This run uses the ASAP7 PDK with modified .lib files. The gates' delay, capacitance and power values were changed, so the results differ from those of the original ASAP7. The other PDK files (.lef, .gds, wire RC) are unchanged.

File: src/rtl/seq_mul.sv
// Multi-cycle shift-add multiplier: one PART_DATA_WIDTH slice of operand B per cycle.
// Optional two's-complement operands when MUL_SIGNED_EN is defined.
module seq_mul #(
   parameter int DATA_WIDTH      = 32,
   parameter int RES_WIDTH       = 64,
   parameter int PART_DATA_WIDTH = 8
) (
   input  logic                  clk,
   input  logic                  reset,
   input  logic                  rd_en,
   input  logic                  wr_en,
   input  logic [DATA_WIDTH-1:0] wr_data_1,
   input  logic [DATA_WIDTH-1:0] wr_data_2,
   output logic [RES_WIDTH-1:0]  rd_data,
   output logic                  wr_ready,
   output logic                  rd_ready,
   output logic                  rd_val
);

   localparam int N     = DATA_WIDTH / PART_DATA_WIDTH;
   localparam int CNT_W = (N > 1) ? $clog2(N) : 1;
   localparam logic [CNT_W-1:0] LAST = CNT_W'(N - 1);

   typedef enum logic [1:0] {IDLE, CALC, DONE} state_t;

   state_t                 state_reg, state_next;
   logic [RES_WIDTH-1:0]   a_shift_reg, a_shift_next;
   logic [DATA_WIDTH-1:0]  b_shift_reg, b_shift_next;
   logic [RES_WIDTH-1:0]   acc_reg, acc_next;
   logic [CNT_W-1:0]       cnt_reg, cnt_next;
   logic [RES_WIDTH-1:0]   rd_data_reg, rd_data_next;
   logic                   rd_val_reg, rd_val_next;
   logic [DATA_WIDTH-1:0]  a_mag, b_mag;
   logic [RES_WIDTH-1:0]   partial, sum, final_res;
`ifdef MUL_SIGNED_EN
   logic                   sign_reg, sign_next;
`endif

   // A is kept pre-shifted to the current slice weight, so the partial
   // product equals (A * slice) << (counter*P) without a variable shifter.
   assign partial = a_shift_reg * RES_WIDTH'(b_shift_reg[PART_DATA_WIDTH-1:0]);
   assign sum     = acc_reg + partial;

`ifdef MUL_SIGNED_EN
   assign a_mag     = wr_data_1[DATA_WIDTH-1] ? -wr_data_1 : wr_data_1;
   assign b_mag     = wr_data_2[DATA_WIDTH-1] ? -wr_data_2 : wr_data_2;
   assign final_res = sign_reg ? -sum : sum;
`else
   assign a_mag     = wr_data_1;
   assign b_mag     = wr_data_2;
   assign final_res = sum;
`endif

   always_ff @(posedge clk or negedge reset) begin
      if (!reset) begin
         state_reg   <= IDLE;
         a_shift_reg <= '0;
         b_shift_reg <= '0;
         acc_reg     <= '0;
         cnt_reg     <= '0;
         rd_data_reg <= '0;
         rd_val_reg  <= 1'b0;
`ifdef MUL_SIGNED_EN
         sign_reg    <= 1'b0;
`endif
      end else begin
         state_reg   <= state_next;
         a_shift_reg <= a_shift_next;
         b_shift_reg <= b_shift_next;
         acc_reg     <= acc_next;
         cnt_reg     <= cnt_next;
         rd_data_reg <= rd_data_next;
         rd_val_reg  <= rd_val_next;
`ifdef MUL_SIGNED_EN
         sign_reg    <= sign_next;
`endif
      end
   end

   always_comb begin
      state_next   = state_reg;
      a_shift_next = a_shift_reg;
      b_shift_next = b_shift_reg;
      acc_next     = acc_reg;
      cnt_next     = cnt_reg;
      rd_data_next = rd_data_reg;
      rd_val_next  = 1'b0;
`ifdef MUL_SIGNED_EN
      sign_next    = sign_reg;
`endif
      case (state_reg)
         IDLE: begin
            if (wr_en) begin
               a_shift_next = RES_WIDTH'(a_mag);
               b_shift_next = b_mag;
               acc_next     = '0;
               cnt_next     = '0;
`ifdef MUL_SIGNED_EN
               sign_next    = wr_data_1[DATA_WIDTH-1] ^ wr_data_2[DATA_WIDTH-1];
`endif
               state_next   = CALC;
            end
         end
         CALC: begin
            acc_next     = sum;
            a_shift_next = a_shift_reg << PART_DATA_WIDTH;
            b_shift_next = b_shift_reg >> PART_DATA_WIDTH;
            cnt_next     = cnt_reg + 1'b1;
            if (cnt_reg == LAST) begin
               rd_data_next = final_res;
               rd_val_next  = 1'b1;
               state_next   = DONE;
            end
         end
         DONE: begin
            if (rd_en) state_next = IDLE;
         end
         default: state_next = IDLE;
      endcase
   end

   assign rd_data  = rd_data_reg;
   assign rd_val   = rd_val_reg;
   assign wr_ready = (state_reg == IDLE);
   assign rd_ready = (state_reg == DONE);

endmodule

File: config.mk
export PLATFORM = asap7
export DESIGN_NAME = seq_mul
export DESIGN_NICKNAME = d
export VERILOG_FILES = /design/src/rtl/seq_mul.sv
export SDC_FILE = /design/constraint.sdc
export NUM_CORES = 2
export LEC_CHECK = 0
export BUFFER_PORTS_ARGS = -buffer_cell BUFx4_ASAP7_75t_R
export CAP_MARGIN = 10
export CORE_ASPECT_RATIO = 2
export CORE_UTILIZATION = 60
export CORNER = TC
export DETAILED_ROUTE_END_ITERATION = 8
export PLACE_DENSITY_LB_ADDON = 0.25
export SYNTH_ARGS = -nofsm -noshare
export SYNTH_HDL_FRONTEND = slang
export SYNTH_SLANG_ARGS = --single-unit
export TC_NLDM_LIB_FILES = /design/modified/asap7sc7p5t_AO_RVT_TT_nldm_211120.lib /design/modified/asap7sc7p5t_INVBUF_RVT_TT_nldm_220122.lib /design/modified/asap7sc7p5t_OA_RVT_TT_nldm_211120.lib /design/modified/asap7sc7p5t_SIMPLE_RVT_TT_nldm_211120.lib /design/modified/asap7sc7p5t_SEQ_RVT_TT_nldm_220123.lib
File: constraint.sdc
# times in ps, capacitances in fF
create_clock -name clk -period 1470 [get_ports clk]
set_clock_uncertainty 20 [all_clocks]
set_input_delay 147 -clock clk [delete_from_list [all_inputs] [get_ports clk]]
set_output_delay 147 -clock clk [all_outputs]
set_load 5 [all_outputs]
File: asap7_excerpts/config.mk
# Excerpt of asap7/config.mk
# A value set with ?= is a default, which the design's own settings replace.
export DONT_USE_CELLS          = *x1p*_ASAP7* *xp*_ASAP7*
export DONT_USE_CELLS          += SDF* ICG*
export MIN_ROUTING_LAYER       ?= M2
export MIN_CLK_ROUTING_LAYER   ?= M4
export MAX_ROUTING_LAYER       ?= M7
File: asap7_excerpts/tech.lef
# Excerpt of asap7/lef/asap7_tech_1x_201209.lef
LAYER M2
  TYPE ROUTING ;
  DIRECTION HORIZONTAL ;
  WIDTH 0.018 ;
  PITCH 0.045 0.036 ;
END M2
LAYER M3
  TYPE ROUTING ;
  DIRECTION VERTICAL ;
  PITCH 0.036 ;
  WIDTH 0.018 ;
END M3
LAYER M4
  TYPE ROUTING ;
  DIRECTION HORIZONTAL ;
  PITCH 0.048 ;
  WIDTH 0.024 ;
END M4
LAYER M5
  TYPE ROUTING ;
  DIRECTION VERTICAL ;
  PITCH 0.048 ;
  WIDTH 0.024 ;
END M5
LAYER M6
  TYPE ROUTING ;
  DIRECTION HORIZONTAL ;
  PITCH 0.064 ;
  WIDTH 0.032 ;
END M6
LAYER M7
  TYPE ROUTING ;
  DIRECTION VERTICAL ;
  PITCH 0.064 ;
  WIDTH 0.032 ;
  TYPE ROUTING ;
  DIRECTION VERTICAL ;
END M7
# Excerpt of asap7/lef/asap7sc7p5t_28_R_1x_220121a.lef
SITE asap7sc7p5t
  CLASS CORE ;
  SIZE 0.054 BY 0.270 ;
END asap7sc7p5t
File: asap7_excerpts/setRC.tcl
# Excerpt of asap7/setRC.tcl
# Resistance in kohm and capacitance in fF, per um of wire. Final timing uses extracted values instead.
set_layer_rc -layer M2 -resistance 4.62311E-02 -capacitance 1.84542E-01
set_layer_rc -layer M3 -resistance 3.63251E-02 -capacitance 1.53955E-01
set_layer_rc -layer M4 -resistance 2.03083E-02 -capacitance 1.89434E-01
set_layer_rc -layer M5 -resistance 1.93005E-02 -capacitance 1.71593E-01
set_layer_rc -layer M6 -resistance 1.18619E-02 -capacitance 1.76146E-01
set_layer_rc -layer M7 -resistance 1.25311E-02 -capacitance 1.47030E-01
set_wire_rc -signal -resistance 3.23151E-02 -capacitance 1.73323E-01
set_wire_rc -clock -resistance 5.13971E-02 -capacitance 1.44549E-01
File: asap7_excerpts/modified/cells.lib
/* modified .lib: these are not the original PDK's values */
/* Excerpt of the modified library that the flow read. It holds, for a selection of cell families,
   the type with the most instances after synthesis. Some cells of the worst setup path after
   synthesis are included. Delay tables are given for some arcs of that path, cut to the rows and
   columns near its slews and loads. Where several tables fit an arc's edges, the slowest sets its
   delay; tables that set no delay on this path are left out. Further tables are examples, with
   their first few index points only. All files have the units and conditions of the first.
   Everything else is left out. */
/* /design/modified/asap7sc7p5t_AO_RVT_TT_nldm_211120.lib (modified) */
library (asap7sc7p5t_AO_RVT_TT_nldm_211120) {
  delay_model : table_lookup;
  capacitive_load_unit (1,ff);
  leakage_power_unit : "1pW";
  time_unit : "1ps";
  voltage_unit : "1V";
  input_threshold_pct_fall : 50;
  input_threshold_pct_rise : 50;
  nom_voltage : 0.7;
  output_threshold_pct_fall : 50;
  output_threshold_pct_rise : 50;
  slew_lower_threshold_pct_fall : 10;
  slew_lower_threshold_pct_rise : 10;
  slew_upper_threshold_pct_fall : 90;
  slew_upper_threshold_pct_rise : 90;
  lu_table_template (delay_template_7x7_x1) {
    variable_1 : input_net_transition;
    variable_2 : total_output_net_capacitance;
  }
  cell (AO21x1_ASAP7_75t_R) {
    area : 0.08748;
    pin (Y) {
      direction : output;
      function : "(A1 * A2) + (B)";
      max_capacitance : 46.08;
      timing () {
        related_pin : "B";
        timing_sense : positive_unate;
        timing_type : combinational;
        when : "(!A1 * A2)";
        cell_fall (delay_template_7x7_x1) {
          index_1 ("20, 40, 80");
          index_2 ("1.44, 2.88");
          values ( \
            "28.4781, 33.9084", \
            "33.0374, 38.556", \
            "39.5805, 45.2724" \
          );
        }
      }
    }
    pin (A1) {
      direction : input;
      capacitance : 0.550465;
      rise_capacitance : 0.550465;
      fall_capacitance : 0.542004;
    }
    pin (A2) {
      direction : input;
      capacitance : 0.56432;
      rise_capacitance : 0.56432;
      fall_capacitance : 0.563914;
    }
    pin (B) {
      direction : input;
      capacitance : 0.56503;
      rise_capacitance : 0.558865;
      fall_capacitance : 0.56503;
    }
  }
  cell (AOI21x1_ASAP7_75t_R) {
    area : 0.11664;
    leakage_power () {
      value : 227.257;
    }
    pin (Y) {
      direction : output;
      function : "(!A1 * !B) + (!A2 * !B)";
      max_capacitance : 23.04;
    }
    pin (A1) {
      direction : input;
      capacitance : 1.10139;
      rise_capacitance : 1.08784;
      fall_capacitance : 1.10139;
    }
    pin (A2) {
      direction : input;
      capacitance : 0.953656;
      rise_capacitance : 0.953656;
      fall_capacitance : 0.95284;
    }
    pin (B) {
      direction : input;
      capacitance : 1.12303;
      rise_capacitance : 1.12303;
      fall_capacitance : 1.12108;
    }
  }
}
/* /design/modified/asap7sc7p5t_INVBUF_RVT_TT_nldm_220122.lib (modified) */
library (asap7sc7p5t_INVBUF_RVT_TT_nldm_211120) {
  lu_table_template (delay_template_7x7_x1) {
    variable_1 : input_net_transition;
    variable_2 : total_output_net_capacitance;
  }
  cell (BUFx2_ASAP7_75t_R) {
    area : 0.0729;
    leakage_power () {
      value : 275.581;
    }
    pin (Y) {
      direction : output;
      function : "A";
      max_capacitance : 92.16;
      timing () {
        related_pin : "A";
        timing_sense : positive_unate;
        timing_type : combinational;
        cell_fall (delay_template_7x7_x1) {
          index_1 ("20, 40");
          index_2 ("2.88, 5.76, 11.52, 23.04");
          values ( \
            "40.765, 48.6636, 63.5302, 92.1977", \
            "50.8008, 58.8327, 73.6036, 102.144" \
          );
        }
      }
    }
    pin (A) {
      direction : input;
      capacitance : 0.395366;
      rise_capacitance : 0.395366;
      fall_capacitance : 0.39533;
    }
  }
  cell (INVx1_ASAP7_75t_R) {
    area : 0.04374;
    leakage_power () {
      value : 76.2266;
    }
    pin (Y) {
      direction : output;
      function : "!A";
      max_capacitance : 46.08;
      timing () {
        related_pin : "A";
        timing_sense : negative_unate;
        timing_type : combinational;
        cell_rise (delay_template_7x7_x1) {
          index_1 ("10, 20, 40, 80");
          index_2 ("1.44, 2.88");
          values ( \
            "16.3784, 24.4112", \
            "21.5287, 29.8421", \
            "29.185, 39.8129", \
            "39.6539, 54.6244" \
          );
        }
      }
    }
    pin (A) {
      direction : input;
      capacitance : 0.489743;
      rise_capacitance : 0.489743;
      fall_capacitance : 0.489521;
    }
  }
}
/* /design/modified/asap7sc7p5t_OA_RVT_TT_nldm_211120.lib (modified) */
library (asap7sc7p5t_OA_RVT_TT_nldm_211120) {
  lu_table_template (delay_template_7x7_x1) {
    variable_1 : input_net_transition;
    variable_2 : total_output_net_capacitance;
  }
  cell (OA21x2_ASAP7_75t_R) {
    area : 0.10206;
    leakage_power () {
      value : 344.975;
    }
    pin (Y) {
      direction : output;
      function : "(A1 * B) + (A2 * B)";
      max_capacitance : 92.16;
    }
    pin (A1) {
      direction : input;
      capacitance : 0.54359;
      rise_capacitance : 0.536202;
      fall_capacitance : 0.54359;
    }
    pin (A2) {
      direction : input;
      capacitance : 0.573193;
      rise_capacitance : 0.572246;
      fall_capacitance : 0.573193;
    }
    pin (B) {
      direction : input;
      capacitance : 0.561201;
      rise_capacitance : 0.561201;
      fall_capacitance : 0.553809;
    }
  }
  cell (OA31x2_ASAP7_75t_R) {
    area : 0.2187;
    pin (Y) {
      direction : output;
      function : "(A1 * B1) + (A2 * B1) + (A3 * B1)";
      max_capacitance : 92.16;
      timing () {
        related_pin : "A3";
        timing_sense : positive_unate;
        timing_type : combinational;
        cell_fall (delay_template_7x7_x1) {
          index_1 ("20, 40");
          index_2 ("1.44, 2.88");
          values ( \
            "45.8217, 51.6486", \
            "54.3064, 60.3045" \
          );
        }
      }
    }
    pin (A1) {
      direction : input;
      capacitance : 0.864121;
      rise_capacitance : 0.848252;
      fall_capacitance : 0.864121;
    }
    pin (A2) {
      direction : input;
      capacitance : 0.868591;
      rise_capacitance : 0.854311;
      fall_capacitance : 0.868591;
    }
    pin (A3) {
      direction : input;
      capacitance : 1.04237;
      rise_capacitance : 1.04237;
      fall_capacitance : 1.04093;
    }
    pin (B1) {
      direction : input;
      capacitance : 0.491764;
      rise_capacitance : 0.491764;
      fall_capacitance : 0.484168;
    }
  }
}
/* /design/modified/asap7sc7p5t_SIMPLE_RVT_TT_nldm_211120.lib (modified) */
library (asap7sc7p5t_SIMPLE_RVT_TT_nldm_211120) {
  lu_table_template (delay_template_7x7_x1) {
    variable_1 : input_net_transition;
    variable_2 : total_output_net_capacitance;
  }
  power_lut_template (power_template_7x7_x1) {
    variable_1 : input_transition_time;
    variable_2 : total_output_net_capacitance;
  }
  cell (AND2x2_ASAP7_75t_R) {
    area : 0.08748;
    leakage_power () {
      value : 338.516;
    }
    pin (Y) {
      direction : output;
      function : "(A * B)";
      max_capacitance : 92.16;
      timing () {
        related_pin : "A";
        timing_sense : positive_unate;
        timing_type : combinational;
        cell_rise (delay_template_7x7_x1) {
          index_1 ("5, 10");
          index_2 ("1.44, 2.88, 5.76");
          values ( \
            "23.9384, 28.3526, 36.0218", \
            "25.4305, 29.8314, 37.5302" \
          );
        }
      }
    }
    pin (A) {
      direction : input;
      capacitance : 0.357661;
      rise_capacitance : 0.357661;
      fall_capacitance : 0.347876;
    }
    pin (B) {
      direction : input;
      capacitance : 0.389478;
      rise_capacitance : 0.389258;
      fall_capacitance : 0.389478;
    }
  }
  cell (FAx1_ASAP7_75t_R) {
    area : 0.20412;
    leakage_power () {
      value : 269.48;
    }
    pin (CON) {
      direction : output;
      function : "(!A * !B) + (!A * !CI) + (!B * !CI)";
      max_capacitance : 46.08;
      timing () {
        related_pin : "CI";
        timing_sense : negative_unate;
        timing_type : combinational;
        when : "(!A * B)";
        cell_rise (delay_template_7x7_x1) {
          index_1 ("40, 80");
          index_2 ("0.72, 1.44, 2.88");
          values ( \
            "29.1879, 35.2281, 46.5342", \
            "38.0565, 46.1935, 59.6216" \
          );
        }
      }
      internal_power () {
        related_pin : "CI";
        when : "(!A * B)";
        rise_power (power_template_7x7_x1) {
          index_1 ("5, 10, 20");
          index_2 ("0.72, 1.44");
          values ( \
            "0.151674, 0.152263", \
            "0.150602, 0.15112", \
            "0.147328, 0.1489" \
          );
        }
      }
    }
    pin (SN) {
      direction : output;
      function : "(A * B * !CI) + (A * !B * CI) + (!A * B * CI) + (!A * !B * !CI)";
      max_capacitance : 46.08;
    }
    pin (A) {
      direction : input;
      capacitance : 1.88177;
      rise_capacitance : 1.87799;
      fall_capacitance : 1.88177;
    }
    pin (B) {
      direction : input;
      capacitance : 2.05661;
      rise_capacitance : 2.05574;
      fall_capacitance : 2.05661;
    }
    pin (CI) {
      direction : input;
      capacitance : 1.53929;
      rise_capacitance : 1.53707;
      fall_capacitance : 1.53929;
    }
  }
  cell (NAND2x1_ASAP7_75t_R) {
    area : 0.08748;
    leakage_power () {
      value : 124.08;
    }
    pin (Y) {
      direction : output;
      function : "(!A) + (!B)";
      max_capacitance : 46.08;
      timing () {
        related_pin : "B";
        timing_sense : negative_unate;
        timing_type : combinational;
        cell_rise (delay_template_7x7_x1) {
          index_1 ("5, 10, 20");
          index_2 ("0.72, 1.44, 2.88");
          values ( \
            "8.67157, 11.8271, 17.8644", \
            "10.4669, 13.5637, 19.6136", \
            "13.7077, 17.2833, 23.331" \
          );
        }
      }
    }
    pin (A) {
      direction : input;
      capacitance : 0.732735;
      rise_capacitance : 0.732735;
      fall_capacitance : 0.705939;
    }
    pin (B) {
      direction : input;
      capacitance : 0.732845;
      rise_capacitance : 0.731744;
      fall_capacitance : 0.732845;
    }
  }
  cell (NOR2x1_ASAP7_75t_R) {
    area : 0.08748;
    leakage_power () {
      value : 109.964;
    }
    pin (Y) {
      direction : output;
      function : "(!A * !B)";
      max_capacitance : 46.08;
      timing () {
        related_pin : "A";
        timing_sense : negative_unate;
        timing_type : combinational;
        cell_rise (delay_template_7x7_x1) {
          index_1 ("5, 10, 20");
          index_2 ("0.72, 1.44");
          values ( \
            "13.9592, 18.179", \
            "16.2207, 20.4739", \
            "19.8113, 24.544" \
          );
        }
      }
    }
    pin (A) {
      direction : input;
      capacitance : 0.791074;
      rise_capacitance : 0.761357;
      fall_capacitance : 0.791074;
    }
    pin (B) {
      direction : input;
      capacitance : 0.803572;
      rise_capacitance : 0.803572;
      fall_capacitance : 0.801621;
    }
  }
  cell (OR2x2_ASAP7_75t_R) {
    area : 0.08748;
    leakage_power () {
      value : 211.762;
    }
    pin (Y) {
      direction : output;
      function : "(A) + (B)";
      max_capacitance : 92.16;
      timing () {
        related_pin : "B";
        timing_sense : positive_unate;
        timing_type : combinational;
        cell_fall (delay_template_7x7_x1) {
          index_1 ("40, 80");
          index_2 ("1.44, 2.88");
          values ( \
            "55.887, 61.7264", \
            "69.9804, 76.0805" \
          );
        }
      }
      internal_power () {
        related_pin : "B";
        rise_power (power_template_7x7_x1) {
          index_1 ("5, 10, 20");
          index_2 ("1.44, 2.88");
          values ( \
            "0.147247, 0.154755", \
            "0.1439, 0.151352", \
            "0.136707, 0.142032" \
          );
        }
      }
    }
    pin (A) {
      direction : input;
      capacitance : 0.547254;
      rise_capacitance : 0.535095;
      fall_capacitance : 0.547254;
    }
    pin (B) {
      direction : input;
      capacitance : 0.562425;
      rise_capacitance : 0.562425;
      fall_capacitance : 0.561124;
    }
  }
  cell (TIEHIx1_ASAP7_75t_R) {
    area : 0.04374;
    leakage_power () {
      value : 2.00795;
    }
    pin (H) {
      direction : output;
      function : "1";
    }
  }
  cell (XOR2x2_ASAP7_75t_R) {
    area : 0.16038;
    leakage_power () {
      value : 524.056;
    }
    pin (Y) {
      direction : output;
      function : "(A * !B) + (!A * B)";
      max_capacitance : 92.16;
      timing () {
        related_pin : "B";
        timing_sense : positive_unate;
        timing_type : combinational;
        when : "!A";
        cell_fall (delay_template_7x7_x1) {
          index_1 ("5, 10, 20");
          index_2 ("1.44, 2.88");
          values ( \
            "30.5269, 34.7319", \
            "32.0752, 36.2703", \
            "35.1489, 39.3475" \
          );
        }
      }
    }
    pin (A) {
      direction : input;
      capacitance : 0.755086;
      rise_capacitance : 0.688101;
      fall_capacitance : 0.755086;
    }
    pin (B) {
      direction : input;
      capacitance : 0.797065;
      rise_capacitance : 0.797065;
      fall_capacitance : 0.790756;
    }
  }
}
/* /design/modified/asap7sc7p5t_SEQ_RVT_TT_nldm_220123.lib (modified) */
library (asap7sc7p5t_SEQ_RVT_TT_nldm_220123) {
  lu_table_template (delay_template_7x7) {
    variable_1 : input_net_transition;
    variable_2 : total_output_net_capacitance;
  }
  power_lut_template (passive_power_template_7x1) {
    variable_1 : input_transition_time;
  }
  cell (DFFASRHQNx1_ASAP7_75t_R) {
    area : 0.37908;
    leakage_power () {
      value : 455.917;
    }
    pin (QN) {
      direction : output;
      function : "IQN";
      max_capacitance : 46.08;
      timing () {
        related_pin : "CLK";
        timing_sense : non_unate;
        timing_type : rising_edge;
        cell_fall (delay_template_7x7) {
          index_1 ("5, 10, 20");
          index_2 ("0.72, 1.44, 2.88");
          values ( \
            "69.0575, 76.7356, 88.7253", \
            "71.3167, 79.0124, 91.0079", \
            "75.7485, 83.4463, 95.4442" \
          );
        }
      }
    }
    pin (CLK) {
      direction : input;
      capacitance : 0.351803;
      rise_capacitance : 0.351803;
      fall_capacitance : 0.350433;
      internal_power () {
        when : "(!D * !RESETN * !SETN * !QN)";
        rise_power (passive_power_template_7x1) {
          index_1 ("5, 10");
          values ( \
            "0.213611, 0.211286" \
          );
        }
      }
    }
    pin (D) {
      direction : input;
      capacitance : 0.426876;
      rise_capacitance : 0.426876;
      fall_capacitance : 0.424654;
    }
    pin (RESETN) {
      direction : input;
      capacitance : 0.56224;
      rise_capacitance : 0.56224;
      fall_capacitance : 0.560366;
    }
    pin (SETN) {
      direction : input;
      capacitance : 0.820382;
      rise_capacitance : 0.818702;
      fall_capacitance : 0.820382;
    }
    ff (IQN,IQNN) {
      clear : "!SETN";
      clocked_on : "CLK";
      next_state : "!D";
      preset : "!RESETN";
    }
  }
}
The following results are with the modified .lib, not the original.
# Use of the excerpt's cells after synthesis
# synth_cell_usage
cell	n	total_area_um2
INVx1	587	25.675
FAx1	406	82.873
OR2x2	351	30.705
DFFASRHQNx1	229	86.809
NOR2x1	224	19.596
BUFx2	192	13.997
NAND2x1	149	13.035
OA21x2	131	13.370
XOR2x2	86	13.793
AND2x2	63	5.511
AOI21x1	62	7.232
AO21x1	36	3.149
OA31x2	3	0.656
TIEHIx1	1	0.044
other types (21)	418	55.010
all cells	2938	371.455

# Slew, load and delay along the worst setup path after synthesis
# No wires, ideal clock.
# synth_launch
path_type	reg-to-reg
launch_clk_at_ps	0.0
# synth_path_arcs
cell	arc	edge_in_out	input_slew_ps	fanout	load_fF	cell_delay_ps	out_arrival_ps
DFFASRHQNx1	CLK -> QN	rise -> fall	0.0	2	1.19	71.8	71.8
BUFx2	A -> Y	fall -> fall	33.6	10	5.40	54.6	126.3
BUFx2	A -> Y	fall -> fall	34.8	10	5.32	55.0	181.3
BUFx2	A -> Y	fall -> fall	34.5	10	7.09	59.5	240.8
OR2x2	B -> Y	fall -> fall	43.2	1	2.06	59.5	300.3
FAx1	B -> CON	fall -> rise	23.8	1	2.06	36.8	337.0
FAx1	CON -> SN	rise -> fall	55.4	1	1.54	26.4	363.4
FAx1	CI -> CON	fall -> rise	40.3	1	0.49	27.3	390.7
FAx1	CON -> SN	rise -> fall	37.4	1	0.49	16.1	406.8
INVx1	A -> Y	fall -> rise	29.3	1	1.88	28.0	434.8
FAx1	A -> SN	rise -> fall	33.5	1	0.49	40.6	475.4
INVx1	A -> Y	fall -> rise	24.7	1	2.06	27.1	502.5
FAx1	B -> SN	rise -> fall	33.7	5	3.44	95.6	598.1
OA22x2	B2 -> Y	fall -> fall	73.2	3	2.29	78.5	676.7
OA211x2	A2 -> Y	fall -> fall	27.3	1	0.57	59.1	735.8
AO21x1	B -> Y	fall -> fall	20.8	2	1.78	29.9	765.7
OR3x1	C -> Y	fall -> fall	17.2	1	0.38	48.5	814.2
OA211x2	B -> Y	fall -> fall	16.3	1	0.48	59.8	874.0
OA31x2	B1 -> Y	fall -> fall	20.3	3	1.88	54.9	929.0
OA21x2	A1 -> Y	fall -> fall	24.6	3	2.40	51.2	980.2
OA31x2	A3 -> Y	fall -> fall	24.3	1	0.79	45.0	1025.2
XOR2x2	B -> Y	fall -> fall	18.4	2	1.69	35.4	1060.6
NAND2x1	B -> Y	fall -> rise	14.8	1	0.56	11.3	1071.8
OA21x2	B -> Y	rise -> rise	16.3	1	0.43	36.0	1107.8
# synth_path_end
arrival_ps	1107.8
required_ps	1417.0
slack_ps	309.1

The following results are with the modified .lib, not the original.
==> results.md <==
- Flop2flop setup slack: 236 ps
- Hold_buf cts: 0
- Slew Limit Fails: 0
- Remaining global-route overflow: 0
- Unique masters post-synth: 35
- M4 Routed Length: 832 µm
- Vias: 24000
- Worst-Margin Slew: 276 ps
- Synthesized area per cell: 0.126 µm²
- Setup Fix Bufs, Post-CTS: 0
- FMAX: 810 MHz
- Maxcap violations: 0
- # IOs: 135
- Crit-path leading delay family: compound AO/OA/AOI/OAI gates
- Via density per instance: 7.04
- CP bufs+invs: 4
- Worst setup SP type: register
- Area fraction of the dominant cell type after synthesis: 23.4%
- Wire length on M2: 2410 µm
- Top cells by area, synth: DFFASRHQNx1, FAx1, OR2x2
- Register area share after synthesis: 23.4%
- Top Layer Used: M5
- Mapped Area: 371 µm²
- Clock-pin slew on the worst setup and hold paths: 22 ps
- Placed cell areas: 392 µm²
- RD Place Congestion: 0.580
- P&R area growth vs syn: 7.12%
- Final std cells w/o fill: 3414
- Commonest non-fill, non-tap cells in the layout: INVx1, FAx1, OR2x2
- Antenna cell count: 0
- Initial drt markers: 600
- Final hold viol count: 0
- Kind of end point of the critical path: register
- Final Cell Area: 398 µm²
- Final Setup Violations: 0
- Commonest non-fill, non-tap cell in the layout: INVx1
- DP HPWL: 5920 µm
- Worst slew margin: 13.6%
- Slowest stage delay, CP: 131 ps
- Core ar.: 616 µm²
- DRC viols: 0
- Initial Util: 60.3%
- Final min period: 1234 ps
- Fin crit share: 84.0%
- Worst-Skew Late Latency: 130 ps
- Htree depth: 1
- Overall Global Routing Usage: 12.5%
- Post_cts resized: 0
- Iteration count of the initial detailed-routing pass: 4
- CP max stage cell: OA211x2
- Port bufs: 134
- Vias in the first global route: 23300
- CTS tree: built
- CP cell instances: BUFx6f -> NOR2x1 -> FAx1 -> INVx1 -> FAx1 -> INVx1 -> FAx1 -> INVx1 -> FAx1 -> OA211x2 -> AO21x1 -> OR3x1 -> OA211x2 -> OA31x2 -> OA21x2 -> OA21x2 -> XOR2x2 -> NAND2x1 -> OA21x2
- DRT antenna net count: 0
- Root buf cell: BUFx8
- Die Y: 37.2 µm
- Leading area contributor after synthesis: DFFASRHQNx1
- Largest net degree at the start of global routing: 102
- Fin util: 64.6%
- Die width: 19.6 µm
- Die footprint: 729 µm²
- Nets: 3620
- Dpl cells: 3389
- Clock Tree Buf Depth: 3
- Warnings, synthesis: 1
- Cells after synthesis: 2938
- CP arrival: 1314 ps
- Worst EP required: 1550 ps
- Worst hold path class: input pin to async pin
- Status: completed
- CP Class: register to register
- Max Fanout on Critical Path: 53
- Cell mode on critical path: FAx1
- WL final: 7310 µm
- Setup TNS: 0 ps
- Yosys reg bits: 229
- M3 routed WL: 3940 µm
- Row count: 130
- Global-route wire length before repair: 12000 µm
- CTS Sinks: 229
- Unrepaired setup endpoints after global routing: no
- Total CTS buffers: 15
- Fraction of layout cells with a size suffix above 1: 32.8%
- Routed WL per cell: 2.14 µm
==> worst paths after layout <==
path	startpoint	endpoint	depth (start not counted)
worst min-delay path	reset	rd_val	1
max in group asynchronous	reset	a_shift_reg[63]	2
worst max register to register	b_shift_reg[6]	rd_data[48]	19
min in group clk	wr_data_1[4]	a_shift_reg[4]	2
worst min register to register	b_shift_reg[22]	b_shift_reg[22]	1
worst max-delay path	b_shift_reg[6]	rd_data[48]	19
==> final cells by class <==
type,instances,area [µm²]
inverters,587,25.7
flip-flops and latches,229,86.8
well taps,260,7.58
tie cells,229,10.0
repair buffers,159,17.4
multi-input cells,1925,244
clock buffers,17,4.56
clock inverters,8,1.39
fillers,3328,218
==> worst reg2reg max path, stage by stage (launching register included) <==
cell and delay (ps):
DFFASRHQNx1 122, BUFx6f 88, NOR2x1 76, FAx1 50, INVx1 29, FAx1 54
INVx1 34, FAx1 44, INVx1 27, FAx1 129, OA211x2 131, AO21x1 33
OR3x1 50, OA211x2 61, OA31x2 61, OA21x2 58, OA21x2 49, XOR2x2 35
NAND2x1 12, OA21x2 43
==> cells in the mapped netlist (all sizes together) <==
| cell | number |
|---|---|
| AO32 | 18 |
| AO221 | 7 |
| AND4 | 10 |
| INV | 587 |
| OA21 | 131 |
| OA211 | 54 |
| NAND3 | 1 |
| FA | 406 |
| OA22 | 5 |
| AO211 | 1 |
| XNOR2 | 68 |
| OR2 | 352 |
| BUF | 196 |
| MAJ | 85 |
| OAI22 | 96 |
| NAND2 | 149 |
| OAI21 | 14 |
| AND2 | 63 |
| AND3 | 16 |
| OR3 | 30 |
| OA31 | 3 |
| XOR2 | 86 |
| OR4 | 4 |
| AO22 | 3 |
| AOI21 | 62 |
| NOR2 | 224 |
| AO21 | 36 |
| TIEHI | 1 |
| AO31 | 1 |
| DFFASRHQN | 229 |
==> per-layer routing <==
metal	global-route usage, %	vias to the layer above
M7	0	-
M3	27.2	1603
M1	-	8219
M5	1.79	0
M2	29.5	14100
M4	2.71	85
M6	0	0
==> metrics by stage <==
step	hold slack, ps	setup WS (ps)
floorplan	50.0	309
global placement	52.3	257
detailed placement	52.7	240
CTS	6.82	241
global route	5.27	197
finish	6.79	236
==> logic make-up after synthesis <==
group	after synthesis	share of synthesized area (%)
AO/OA/AOI/OAI	431	13.7
XOR/XNOR	154	6.65
adder cells (fa/ha/maj)	491	25.3
buffers and inverters	783	10.8
flip-flops	229	23.4
other	1	0.0118
AND/OR/NAND/NOR	849	20.1
Power is not shown: default switching activity piles up to over one toggle a cycle in this logic, so the estimate is an artifact.
